File: config.mk
export PLATFORM = asap7
export DESIGN_NAME = multicycle_control
export DESIGN_NICKNAME = d
export VERILOG_FILES = /design/src/rtl/ctrl_pkg.sv /design/src/rtl/opcode_class.sv /design/src/rtl/multicycle_control.sv
export SDC_FILE = /design/constraint.sdc
export NUM_CORES = 1
export LEC_CHECK = 0
export BUFFER_PORTS_ARGS = -buffer_cell BUFx2_ASAP7_75t_R
export CORE_MARGIN = 2
export CORE_UTILIZATION = 51
export CORNER = TC
export DETAILED_ROUTE_END_ITERATION = 16
export PLACE_DENSITY_LB_ADDON = 0.1
export SLEW_MARGIN = 10
export SYNTH_ARGS = -nofsm -noshare
export SYNTH_HDL_FRONTEND = slang
export SYNTH_SLANG_ARGS = --single-unit
File: constraint.sdc
# times in ps, capacitances in fF
create_clock -name clk -period 350 [get_ports clk]
set_input_delay 52.5 -clock clk [delete_from_list [all_inputs] [get_ports clk]]
set_output_delay 52.5 -clock clk [all_outputs]
set_load 5 [all_outputs]
File: src/rtl/ctrl_pkg.sv
// Shared definitions for the multicycle controller: opcodes, ALUOp encodings
// and the FSM state enumeration.
package ctrl_pkg;

  localparam logic [5:0] OP_R    = 6'b000000;
  localparam logic [5:0] OP_ADDI = 6'b100101;
  localparam logic [5:0] OP_SUBI = 6'b100110;
  localparam logic [5:0] OP_MULI = 6'b101000;
  localparam logic [5:0] OP_LW   = 6'b100011;
  localparam logic [5:0] OP_SW   = 6'b101011;
  localparam logic [5:0] OP_BEQ  = 6'b000100;

  localparam logic [1:0] ALUOP_R  = 2'b00;
  localparam logic [1:0] ALUOP_I  = 2'b10;
  localparam logic [1:0] ALUOP_BR = 2'b01;

  typedef enum logic [3:0] {
    S_FETCH,
    S_DECODE,
    S_EXEC_R,
    S_EXEC_I,
    S_MEM_ADDR,
    S_MEM_RD,
    S_MEM_WR,
    S_WB_ALU,
    S_WB_MEM,
    S_BRANCH
  } state_t;

endpackage

File: src/rtl/opcode_class.sv
// Decodes a 6-bit opcode into one-hot instruction classes; anything not
// recognised is flagged illegal.
module opcode_class
  import ctrl_pkg::*;
(
  input  logic [5:0] opcode,
  output logic       is_r,
  output logic       is_i,
  output logic       is_lw,
  output logic       is_sw,
  output logic       is_beq,
  output logic       is_illegal
);

  always_comb begin
    is_r       = 1'b0;
    is_i       = 1'b0;
    is_lw      = 1'b0;
    is_sw      = 1'b0;
    is_beq     = 1'b0;
    is_illegal = 1'b0;
    case (opcode)
      OP_R:                      is_r       = 1'b1;
      OP_ADDI, OP_SUBI, OP_MULI: is_i       = 1'b1;
      OP_LW:                     is_lw      = 1'b1;
      OP_SW:                     is_sw      = 1'b1;
      OP_BEQ:                    is_beq     = 1'b1;
      default:                   is_illegal = 1'b1;
    endcase
  end

endmodule

File: src/rtl/multicycle_control.sv
// Multicycle datapath controller: state register, opcode/funct latches and
// retired-instruction counter; strobes are decoded from the current state.
module multicycle_control
  import ctrl_pkg::*;
(
  input  logic        clk,
  input  logic        reset,
  input  logic [5:0]  opcode,
  input  logic [5:0]  funct,
  input  logic        zero,
  input  logic        mem_ready,
  output logic [1:0]  ALUOp,
  output logic [5:0]  alu_funct,
  output logic        IRWrite,
  output logic        PCWrite,
  output logic        MemRead,
  output logic        MemWrite,
  output logic        RegWrite,
  output logic        RegDst,
  output logic        ALUSrc,
  output logic        MemtoReg,
  output logic        retired,
  output logic        illegal,
  output logic [15:0] retire_count
);

  state_t      r_state;
  logic [5:0]  r_opcode;
  logic [5:0]  r_funct;
  logic        r_is_r;
  logic        r_is_lw;
  logic [15:0] r_retire_count;

  logic w_is_r, w_is_i, w_is_lw, w_is_sw, w_is_beq, w_is_illegal;

  opcode_class u_class (
    .opcode     (opcode),
    .is_r       (w_is_r),
    .is_i       (w_is_i),
    .is_lw      (w_is_lw),
    .is_sw      (w_is_sw),
    .is_beq     (w_is_beq),
    .is_illegal (w_is_illegal)
  );

  always_ff @(posedge clk) begin
    if (reset) begin
      r_state        <= S_FETCH;
      r_opcode       <= 6'd0;
      r_funct        <= 6'd0;
      r_is_r         <= 1'b0;
      r_is_lw        <= 1'b0;
      r_retire_count <= 16'd0;
    end else begin
      if (retired)
        r_retire_count <= r_retire_count + 16'd1;
      case (r_state)
        S_FETCH:    if (mem_ready) r_state <= S_DECODE;
        S_DECODE: begin
          r_opcode <= opcode;
          r_funct  <= funct;
          r_is_r   <= w_is_r;
          r_is_lw  <= w_is_lw;
          if (w_is_r)                 r_state <= S_EXEC_R;
          else if (w_is_i)            r_state <= S_EXEC_I;
          else if (w_is_lw || w_is_sw) r_state <= S_MEM_ADDR;
          else if (w_is_beq)          r_state <= S_BRANCH;
          else                        r_state <= S_FETCH;
        end
        S_EXEC_R, S_EXEC_I: r_state <= S_WB_ALU;
        S_MEM_ADDR: r_state <= r_is_lw ? S_MEM_RD : S_MEM_WR;
        S_MEM_RD:   if (mem_ready) r_state <= S_WB_MEM;
        S_MEM_WR:   if (mem_ready) r_state <= S_FETCH;
        default:    r_state <= S_FETCH;
      endcase
    end
  end

  // Outputs are forced low while reset is held so the reset cycle is quiet.
  always_comb begin
    ALUOp     = ALUOP_R;
    alu_funct = 6'd0;
    IRWrite   = 1'b0;
    PCWrite   = 1'b0;
    MemRead   = 1'b0;
    MemWrite  = 1'b0;
    RegWrite  = 1'b0;
    RegDst    = 1'b0;
    ALUSrc    = 1'b0;
    MemtoReg  = 1'b0;
    retired   = 1'b0;
    illegal   = 1'b0;
    if (!reset) begin
      case (r_state)
        S_FETCH: begin
          MemRead = 1'b1;
          IRWrite = mem_ready;
          PCWrite = mem_ready;
        end
        S_DECODE:   illegal = w_is_illegal;
        S_EXEC_R: begin
          ALUOp     = ALUOP_R;
          alu_funct = r_funct;
        end
        S_EXEC_I: begin
          ALUOp     = ALUOP_I;
          alu_funct = r_opcode;
          ALUSrc    = 1'b1;
        end
        S_MEM_ADDR: begin
          ALUOp  = ALUOP_I;
          ALUSrc = 1'b1;
        end
        S_MEM_RD:   MemRead = 1'b1;
        S_MEM_WR: begin
          MemWrite = 1'b1;
          retired  = mem_ready;
        end
        S_WB_ALU: begin
          RegWrite = 1'b1;
          RegDst   = r_is_r;
          retired  = 1'b1;
        end
        S_WB_MEM: begin
          RegWrite = 1'b1;
          MemtoReg = 1'b1;
          retired  = 1'b1;
        end
        S_BRANCH: begin
          ALUOp   = ALUOP_BR;
          PCWrite = zero;
          retired = 1'b1;
        end
        default: ;
      endcase
    end
  end

  assign retire_count = r_retire_count;

endmodule

==> run metrics, run 1 <==
final worst slack=14.11 ps; Final min period=335.9 ps; YS warnings=1; first-pass iteration count of the detailed router=3; status=finished clean; nets@finish=324; Clk Latency, worst-skew pair=52 ps; Worst Path Arrival=283 ps; top cells by area, synth=DFFHQNx1 32%, OA211x2 9.1%, NAND2x1 7.1%; Die Wd=11.78 um; register area share after synthesis=32.14%; Final Hold Viols=0; dpl hpwl=476.8 um; Worst-Margin Slew=65.67 ps; Final period util=95.97%; clock-pin slew on the worst setup and hold paths=34 ps; Num CTS Buffers=5; first-pass GRT wire length=1023 um; CP Cell Sequence=INVx2, AND4x1, AND5x1, BUFx2; GRT Total Usage=5.461%; Synth-to-Final Area Change=17.20%; Power Total=0.0004772 W; DR WL M3=287 um; final core utilization=61.94%; async set-reset flop share out of synthesis=0%; Rows=28; crit end category=output port; pins over their slew limit=0; cell count after synthesis=261; total gr overflow=0; initial drt markers=87; library cells used by synthesis=33; DR DRC count=0; DR vias/cell=6.929; I/O pin count=50; pwr dens=13,200 nW/um^2; Pleak=33.79 nW; IO buf count=49; RePlAce Congestion=0.5479; wire per inst=1.707 um; Setup TNS=0 ps; Post-Syn Area=30.85 um^2; Die Footprint=138.7 um^2; Critical Path RT=298 ps; placed insts=357; Filler Cells Inserted=333; M4 Routed Length=57 um; Post-synth top cells=34 x DFFHQNx1, 34 x INVx1, 25 x NAND2x1; Place WS=52.36 ps; relative slew slack=79.48%; vias in the first global route=2,246; largest area contributor in the netlist=DFFHQNx1; Synth Register Bits=34; clk root buf=BUFx2; CTS tree=built; Total Wirelength=623 um; worst-path fanout max=12; Routed Antenna Nets=0; cts repair resizes=1; RSZ-0062 raised after global routing=no; Initial Util=52.85%; Final setup viols=0; Core Box Area=58.38 um^2; VDD IR max=0.002729 V; fmax=2977 MHz; MaxCap Viol Count=0; clock sinks=34; n_diodes=0; hold buffer count at CTS=0; syn_nets=277; clk buf depth=2; CP max-delay cell=DFFHQNx2; CP startpoint kind=flop; clock skew=4.325 ps; fin cells=365; worst hold path class=in2reg; slowest stage delay, CP=90 ps; number of post-CTS setup repair buffers=0; syn avg cell area=0.1182 um^2; area share of the largest cell type after synthesis=32.14%; htree depth=2; Synth Flop Type=DFFHQNx1; largest net degree at the start of global routing=27; Die H=11.78 um; vias=2,529; CP Class=reg2out; share of layout cells above drive strength 1=42.39%; WL M2=245 um
==> per-layer routing <==
| metal | share of wire [%] | track usage [%] |
|---|---|---|
| M5 | 5.3 | 1.761 |
| M6 | 0 | 0 |
| M7 | 0 | 0 |
| M3 | 46 | 10.36 |
| M4 | 9.1 | 2.236 |
| M2 | 39 | 12.27 |
==> through the flow <==
stage | area, um^2 | hold WS, ps
floorplan | 30.85 | 54.19
global placement | 35.27 | 56.54
detailed placement | 35.27 | 56.16
CTS | 36.13 | 25.37
global route | 36.16 | 21.06
finish | 36.16 | 26.40
==> critical path: cells and delay by family, from the launching register on <==
kind	cells	cell delay (ps)
and+or+nand+nor	2	79
DFF	1	90
buffers and inverters	2	60
==> placed cells by master (no fill, tap or decap), drive strengths merged <==
| cell type | count |
|---|---|
| AND2 | 6 |
| AND3 | 11 |
| AND4 | 4 |
| AND5 | 7 |
| AO21 | 11 |
| AO22 | 1 |
| AO221 | 1 |
| AO32 | 1 |
| AOI21 | 3 |
| AOI211 | 1 |
| AOI22 | 1 |
| BUF | 65 |
| DFFHQN | 34 |
| INV | 38 |
| MAJ | 1 |
| NAND2 | 25 |
| NOR2 | 11 |
| NOR3 | 2 |
| OA21 | 13 |
| OA211 | 24 |
| OA31 | 1 |
| OAI21 | 8 |
| OR2 | 8 |
| OR3 | 12 |
| OR4 | 13 |
| OR5 | 4 |
| XNOR2 | 3 |
==> power by group <==
group	switching (W)	internal, W	leakage [nW]
Combinational	0.000117	0.0000993	25.1
Sequential	0.0000219	0.000159	7.64
Clock	0.0000400	0.0000395	1.03
==> logic make-up after synthesis <==
logic type | count (synthesis) | synth area share [%]
AND/OR/NAND/NOR | 103 | 31.57
AO/OA/AOI/OAI | 65 | 23.77
buffers and inverters | 55 | 10.54
flip-flops | 34 | 32.14
XOR/XNOR | 3 | 1.560
adder cells (fa/ha/maj) | 1 | 0.4253
==> cell type report <==
class / instances / area [um^2] / share of cell area, %
Multi-Input combinational cell: 172 / 17.69 / 48.91
Sequential cell: 34 / 9.944 / 27.50
Timing Repair Buffer: 58 / 4.359 / 12.06
Inverter: 37 / 1.691 / 4.677
Tap cell: 56 / 1.633 / 4.516
Clock buffer: 7 / 0.7727 / 2.137
Clock inverter: 1 / 0.07290 / 0.2016
==> path summary, 6_finish.rpt <==
| check | end | start | cells past startpoint | slack, ps |
|---|---|---|---|---|
| worst min register to register | retire_count[6] | retire_count[6] | 1 | 55 |
| worst max-delay path | illegal | r_state[0] | 4 | 14 |
| worst min-delay path | r_funct[4] | funct[4] | 2 | 26 |
| worst max register to register | retire_count[13] | retire_count[0] | 5 | 62 |
==> flip-flops by register name, summed over array words and instances, names as in the netlist <==
| register | count |
|---|---|
| retire_count | 16 |
| r_is_lw | 1 |
| r_is_r | 1 |
| r_funct | 6 |
| r_state | 4 |
| r_opcode | 6 |
Power figures use the tool's default switching activity.
==> run 2, diff against run 1 <==
--- a/config.mk
+++ b/config.mk
@@ -9,6 +9,7 @@
 export CORE_MARGIN = 2
 export CORE_UTILIZATION = 51
 export CORNER = TC
+export CTS_BUF_LIST = BUFx8_ASAP7_75t_R
 export DETAILED_ROUTE_END_ITERATION = 16
 export PLACE_DENSITY_LB_ADDON = 0.1
 export SLEW_MARGIN = 10
==> run 2 against run 1 <==
  * Clock power is 17% higher
  * Sequential power hardly changed
  * Critical path depth stayed put
  * Combinational power hardly changed
  * Die area stayed put
  * Via count is 2.5% lower
  * Non-clock buffer count stayed put
==> run metrics, run 2 (synthesized netlist as in run 1, its figures left out) <==
pwr dens=13,530 nW/um^2 (+2.5%); Worst-Margin Slew=99.96 ps (+34.29 ps); share of layout cells above drive strength 1=41.75% (-0.65 points); hold buffer count at CTS=0 (unchanged); DR vias/cell=6.759 (-2.5%); M4 Routed Length=56 um (-1.8%); IO buf count=49 (unchanged); worst hold path class=in2reg; Routed Antenna Nets=0 (unchanged); Final Hold Viols=0 (unchanged); final core utilization=62.26% (+0.32 points); I/O pin count=50 (unchanged); pins over their slew limit=0 (unchanged); Hold Path Depth=2 (unchanged); Total Wirelength=622 um (-0.16%); relative slew slack=68.76% (-11 points); Core Box Area=58.38 um^2 (unchanged); Die Wd=11.78 um (unchanged); htree depth=2 (unchanged); clock sinks=34 (unchanged); Synth-to-Final Area Change=17.82%; Die Footprint=138.7 um^2 (unchanged); CP Class=reg2out; RSZ-0062 raised after global routing=no; max FFs per register=16 (unchanged); clock-pin slew on the worst setup and hold paths=15 ps (-19 ps); VDD IR max=0.002756 V (+0.97%); most common cell after layout, fill and taps aside=BUFx2; DR WL M3=287 um (unchanged); number of post-CTS setup repair buffers=0 (unchanged); DR DRC count=0 (unchanged); vias in the first global route=2,225 (-0.93%); largest net degree at the start of global routing=27 (unchanged); dpl hpwl=476.8 um (unchanged); Num CTS Buffers=5 (unchanged); Pleak=34.02 nW (+0.70%); nets@finish=324 (unchanged); n_diodes=0 (unchanged); Final min period=337.1 ps (+1.222 ps); RePlAce Congestion=0.5479 (unchanged); first-pass iteration count of the detailed router=4 (+1); Final setup viols=0 (unchanged); clock skew=1.929 ps (-2.396 ps); Power Total=0.0004918 W (+3.1%); CTS tree=built; total gr overflow=0 (unchanged); Worst Path Arrival=285 ps (about the same); worst-path fanout max=12 (unchanged); CP startpoint kind=flop; Filler Cells Inserted=335 (+0.60%); cts repair resizes=1 (unchanged); fmax=2966 MHz (-0.36%); CP max-delay cell=DFFHQNx1; fin cells=365 (unchanged); vias=2,467 (-2.5%); initial drt markers=115 (+32%); status=finished clean; first-pass GRT wire length=1029 um (+0.59%); wire per inst=1.704 um (-0.16%); slowest stage delay, CP=88 ps (-2 ps); Critical Path RT=298 ps (about the same); MaxCap Viol Count=0 (unchanged); Rows=28 (unchanged); worst r2r path cells=5 (unchanged); WL M2=243 um (-0.82%); Final period util=96.32% (+0.35 points); placed insts=357 (unchanged); Setup TNS=0 ps (unchanged); most frequent cells in the layout=49 x BUFx2, 34 x DFFHQNx1, 33 x INVx1; clk root buf=BUFx8; Die H=11.78 um (unchanged); clk buf depth=2 (unchanged); CP Cell Sequence=INVx2, AND4x1, AND5x1, BUFx2; crit end category=output port; GRT Total Usage=5.572% (+0.11 points); Clk Latency, worst-skew pair=47 ps (-5 ps); Initial Util=52.85% (unchanged); final hold slack=37.07 ps (+10.67 ps)
## run 2: cell count changes in the layout (fill, tap and decap cells not counted)
cell and delta:
BUFx8 +5, DFFHQNx1 +2, INVx2 +2, BUFx10 -2, BUFx2 -5, DFFHQNx2 -2
## run 2: cell type report
class	instances	area, um^2	area share [%]
Inverter	37	1.691	4.653
Sequential cell	34	9.914	27.28
Timing Repair Buffer	58	4.359	11.99
Multi-Input combinational cell	172	17.69	48.66
Clock buffer	5	0.8748	2.407
Clock inverter	3	0.1895	0.5215
Tap cell	56	1.633	4.493
## run 2: final timing paths
path | slack (ps) | endpoint | from
min reg2reg | 57 | retire_count[6] | retire_count[6]
min | 37 | r_funct[4] | funct[4]
max | 13 | illegal | r_state[0]
max reg2reg | 68 | retire_count[13] | retire_count[0]
## run 2: power by group
part            total, W  leakage, nW  internal [W]  switching (W)
Sequential      0.000182         7.53      0.000160      0.0000220
Combinational   0.000216         25.1     0.0000994       0.000117
Clock          0.0000930         1.37     0.0000511      0.0000419
## run 2: metrics by stage
stage	setup WS, ps	cell area (um^2)
2_1_floorplan	58.15	30.85
3_3_place_gp	51.86	35.27
3_5_place_dp	52.36	35.27
4_1_cts	14.26	36.35
5_1_grt	4.161	36.35
6_report	12.89	36.35
## run 2: worst max-delay path, delay by kind of cell, from the launching register on
| family | cells | cell delay (ps) |
|---|---|---|
| buf+inv | 2 | 66 |
| flops | 1 | 88 |
| simple gates | 2 | 80 |
## run 2: layer usage
metal | global-route usage [%] | share of wire (%)
M5 | 2.119 | 5.6
M3 | 10.33 | 46
M6 | 0 | 0
M4 | 2.324 | 9.0
M2 | 12.47 | 39
M7 | 0 | 0
==> run 3, diff against run 2 <==
--- a/config.mk
+++ b/config.mk
@@ -6,8 +6,10 @@
 export NUM_CORES = 1
 export LEC_CHECK = 0
 export BUFFER_PORTS_ARGS = -buffer_cell BUFx2_ASAP7_75t_R
+export CELL_PAD_IN_SITES_DETAIL_PLACEMENT = 1
+export CELL_PAD_IN_SITES_GLOBAL_PLACEMENT = 1
 export CORE_MARGIN = 2
-export CORE_UTILIZATION = 51
+export CORE_UTILIZATION = 44
 export CORNER = TC
 export CTS_BUF_LIST = BUFx8_ASAP7_75t_R
 export DETAILED_ROUTE_END_ITERATION = 16
==> run 3 against run 2 <==
  * Via count increased by 2.5%
  * Clock skew down 0.079 ps
  * Sequential share of layout area is 0.38 points lower
  * Clock power rose by 12%
  * Core utilization is 7.5 points lower
  * Critical endpoint is now retired
  * Largest power group unchanged
  * Highest routed layer unchanged
==> run metrics, run 3 (synthesized netlist as in run 1, its figures left out) <==
max FFs per register=16 (unchanged); Comb pwr share=44.2% (+0.2 points); Final min period=339.8 ps (+2.650 ps); RePlAce Congestion=0.5391 (-1.6%); clk root buf=BUFx8; clock-pin slew on the worst setup and hold paths=15 ps (about the same); final hold slack=36.86 ps (-0.2111 ps); Hold Startpoint=funct[2]; hold buffer count at CTS=0 (unchanged); fin cells=372 (+1.9%); clock sinks=34 (unchanged); Die H=12.37 um (+5.1%); share of layout cells above drive strength 1=41.99% (+0.24 points); most frequent cells in the layout=49 x BUFx2, 34 x INVx1, 34 x DFFHQNx1; Cell Int Power=0.0003238 W (+4.2%); CTS tree=built; fmax=2943 MHz (-0.78%); CP startpoint kind=flop; Die Footprint=153.1 um^2 (+10%); worst path buffer plus inverter count=3 (+1); placed insts=361 (+1.1%); Design Area, Final=36.86 um^2 (+1.4%); worst-path fanout max=14 (+2); n_diodes=0 (unchanged); pwr dens=13,830 nW/um^2 (+2.2%); CP max-delay cell=DFFHQNx1; nets@finish=327 (+0.93%); sw frac=36.47% (-0.31 points); DR vias/cell=6.796 (+0.54%); Routed Antenna Nets=0 (unchanged); crit end category=output port; pins over their slew limit=0 (unchanged); dpl hpwl=544 um (+14%); Rows=30 (+7.1%); htree depth=2 (unchanged); Critical Path RT=298 ps (about the same); sequential power share=35.4% (-1.7 points); CP Class=reg2out; first-pass iteration count of the detailed router=4 (unchanged); wire per inst=1.903 um (+12%); relative slew slack=79.70% (+11 points); CP Cell Sequence=BUFx3, OR3x1, OA21x2, INVx3, BUFx2; Pleak=34.74 nW (+2.1%); clk buf depth=2 (unchanged); vias in the first global route=2,409 (+8.3%); vias=2,528 (+2.5%); first-pass GRT wire length=1128 um (+9.6%); Num CTS Buffers=5 (unchanged); Final Hold Viols=0 (unchanged); clock skew=1.850 ps (-0.07880 ps); VDD IR max=0.003513 V (+27%); worst hold path class=in2reg; total gr overflow=0 (unchanged); DR DRC count=0 (unchanged); RR Startpoint=retire_count[0]; most common cell after layout, fill and taps aside=BUFx2; Filler Cells Inserted=537 (+60%); Initial Util=45.80% (-7.0 points); GRT Total Usage=5.553% (-0.020 points); CP startpoint=r_state[2]; Clk Latency, worst-skew pair=47 ps (about the same); area post-placement=35.39 um^2 (+0.33%); slowest stage delay, CP=64 ps (-24 ps); Clk pwr share=20.3% (+1.4 points); Synth-to-Final Area Change=19.47%; IO buf count=49 (unchanged); initial drt markers=38 (-67%); I/O pin count=50 (unchanged); Worst-Margin Slew=64.95 ps (-35.01 ps); Total Wirelength=708 um (+14%); Core Box Area=67.36 um^2 (+15%); status=finished clean; Worst Path Arrival=287 ps (+3 ps); largest net degree at the start of global routing=27 (unchanged); Die Wd=12.37 um (+5.1%); Final period util=97.07% (+0.76 points); Switch Pwr=0.0001859 W (+2.8%); CP top delay family=buffers and inverters; MaxCap Viol Count=0 (unchanged); Final setup viols=0 (unchanged)
==> run 3: cell count changes in the layout (fill, tap and decap cells not counted) <==
cell	change
BUFx3	+3
BUFx8	+1
INVx1	+1
INVx2	-4
INVx3	+2
==> run 3: power groups by stage <==
stage               registers [W]  logic [W]  clock network, W
finish                   0.000181   0.000226          0.000104
global route             0.000182   0.000237          0.000109
CTS                      0.000182   0.000223          0.000105
detailed placement       0.000185   0.000222                 0
global placement         0.000185   0.000220                 0
floorplan                0.000178   0.000199                 0
==> run 3: repair_timing <==
item,CTS,global route
setup buffers,0,3
resized for setup,1,0
endpoints found under the setup margin,1,1
==> run 3: stage by stage <==
stage / worst slack (ps) / util, % / power (W) / TNS (ps)
floorplan: 58.15 / - / 0.0003774 / 0
global placement: 58.05 / 52.53 / 0.0004053 / 0
detailed placement: 52.38 / 52.53 / 0.0004072 / 0
CTS: 6.338 / 54.33 / 0.0005090 / 0
global route: -0.4132 / 54.72 / 0.0005285 / -0.4132
finish: 10.24 / 54.72 / 0.0005098 / 0
==> run 3: final cells by class <==
cell class	instances	area (um^2)	area share [%]
Inverter	37	1.691	4.589
Sequential cell	34	9.914	26.90
Clock buffer	6	1.050	2.848
Timing Repair Buffer	61	4.622	12.54
Tap cell	60	1.750	4.747
Multi-Input combinational cell	172	17.69	47.98
Clock inverter	2	0.1458	0.3956
==> run 3: worst paths after layout <==
path,end,slack (ps),cells past startpoint
worst min register to register,retire_count[6],57,1
worst max-delay path,retired,10,5
worst min-delay path,r_funct[2],37,2
worst max register to register,retire_count[12],67,5
==> run 3: metal layers <==
layer | global-route usage, % | wire length [um] | vias to the layer above
M6 | 0 | 0 | 0
M3 | 11.12 | 342 | 114
M5 | 1.824 | 31 | 0
M4 | 2.198 | 53 | 37
M2 | 11.83 | 280 | 1360
M1 | - | - | 1017
M7 | 0 | 0 | -
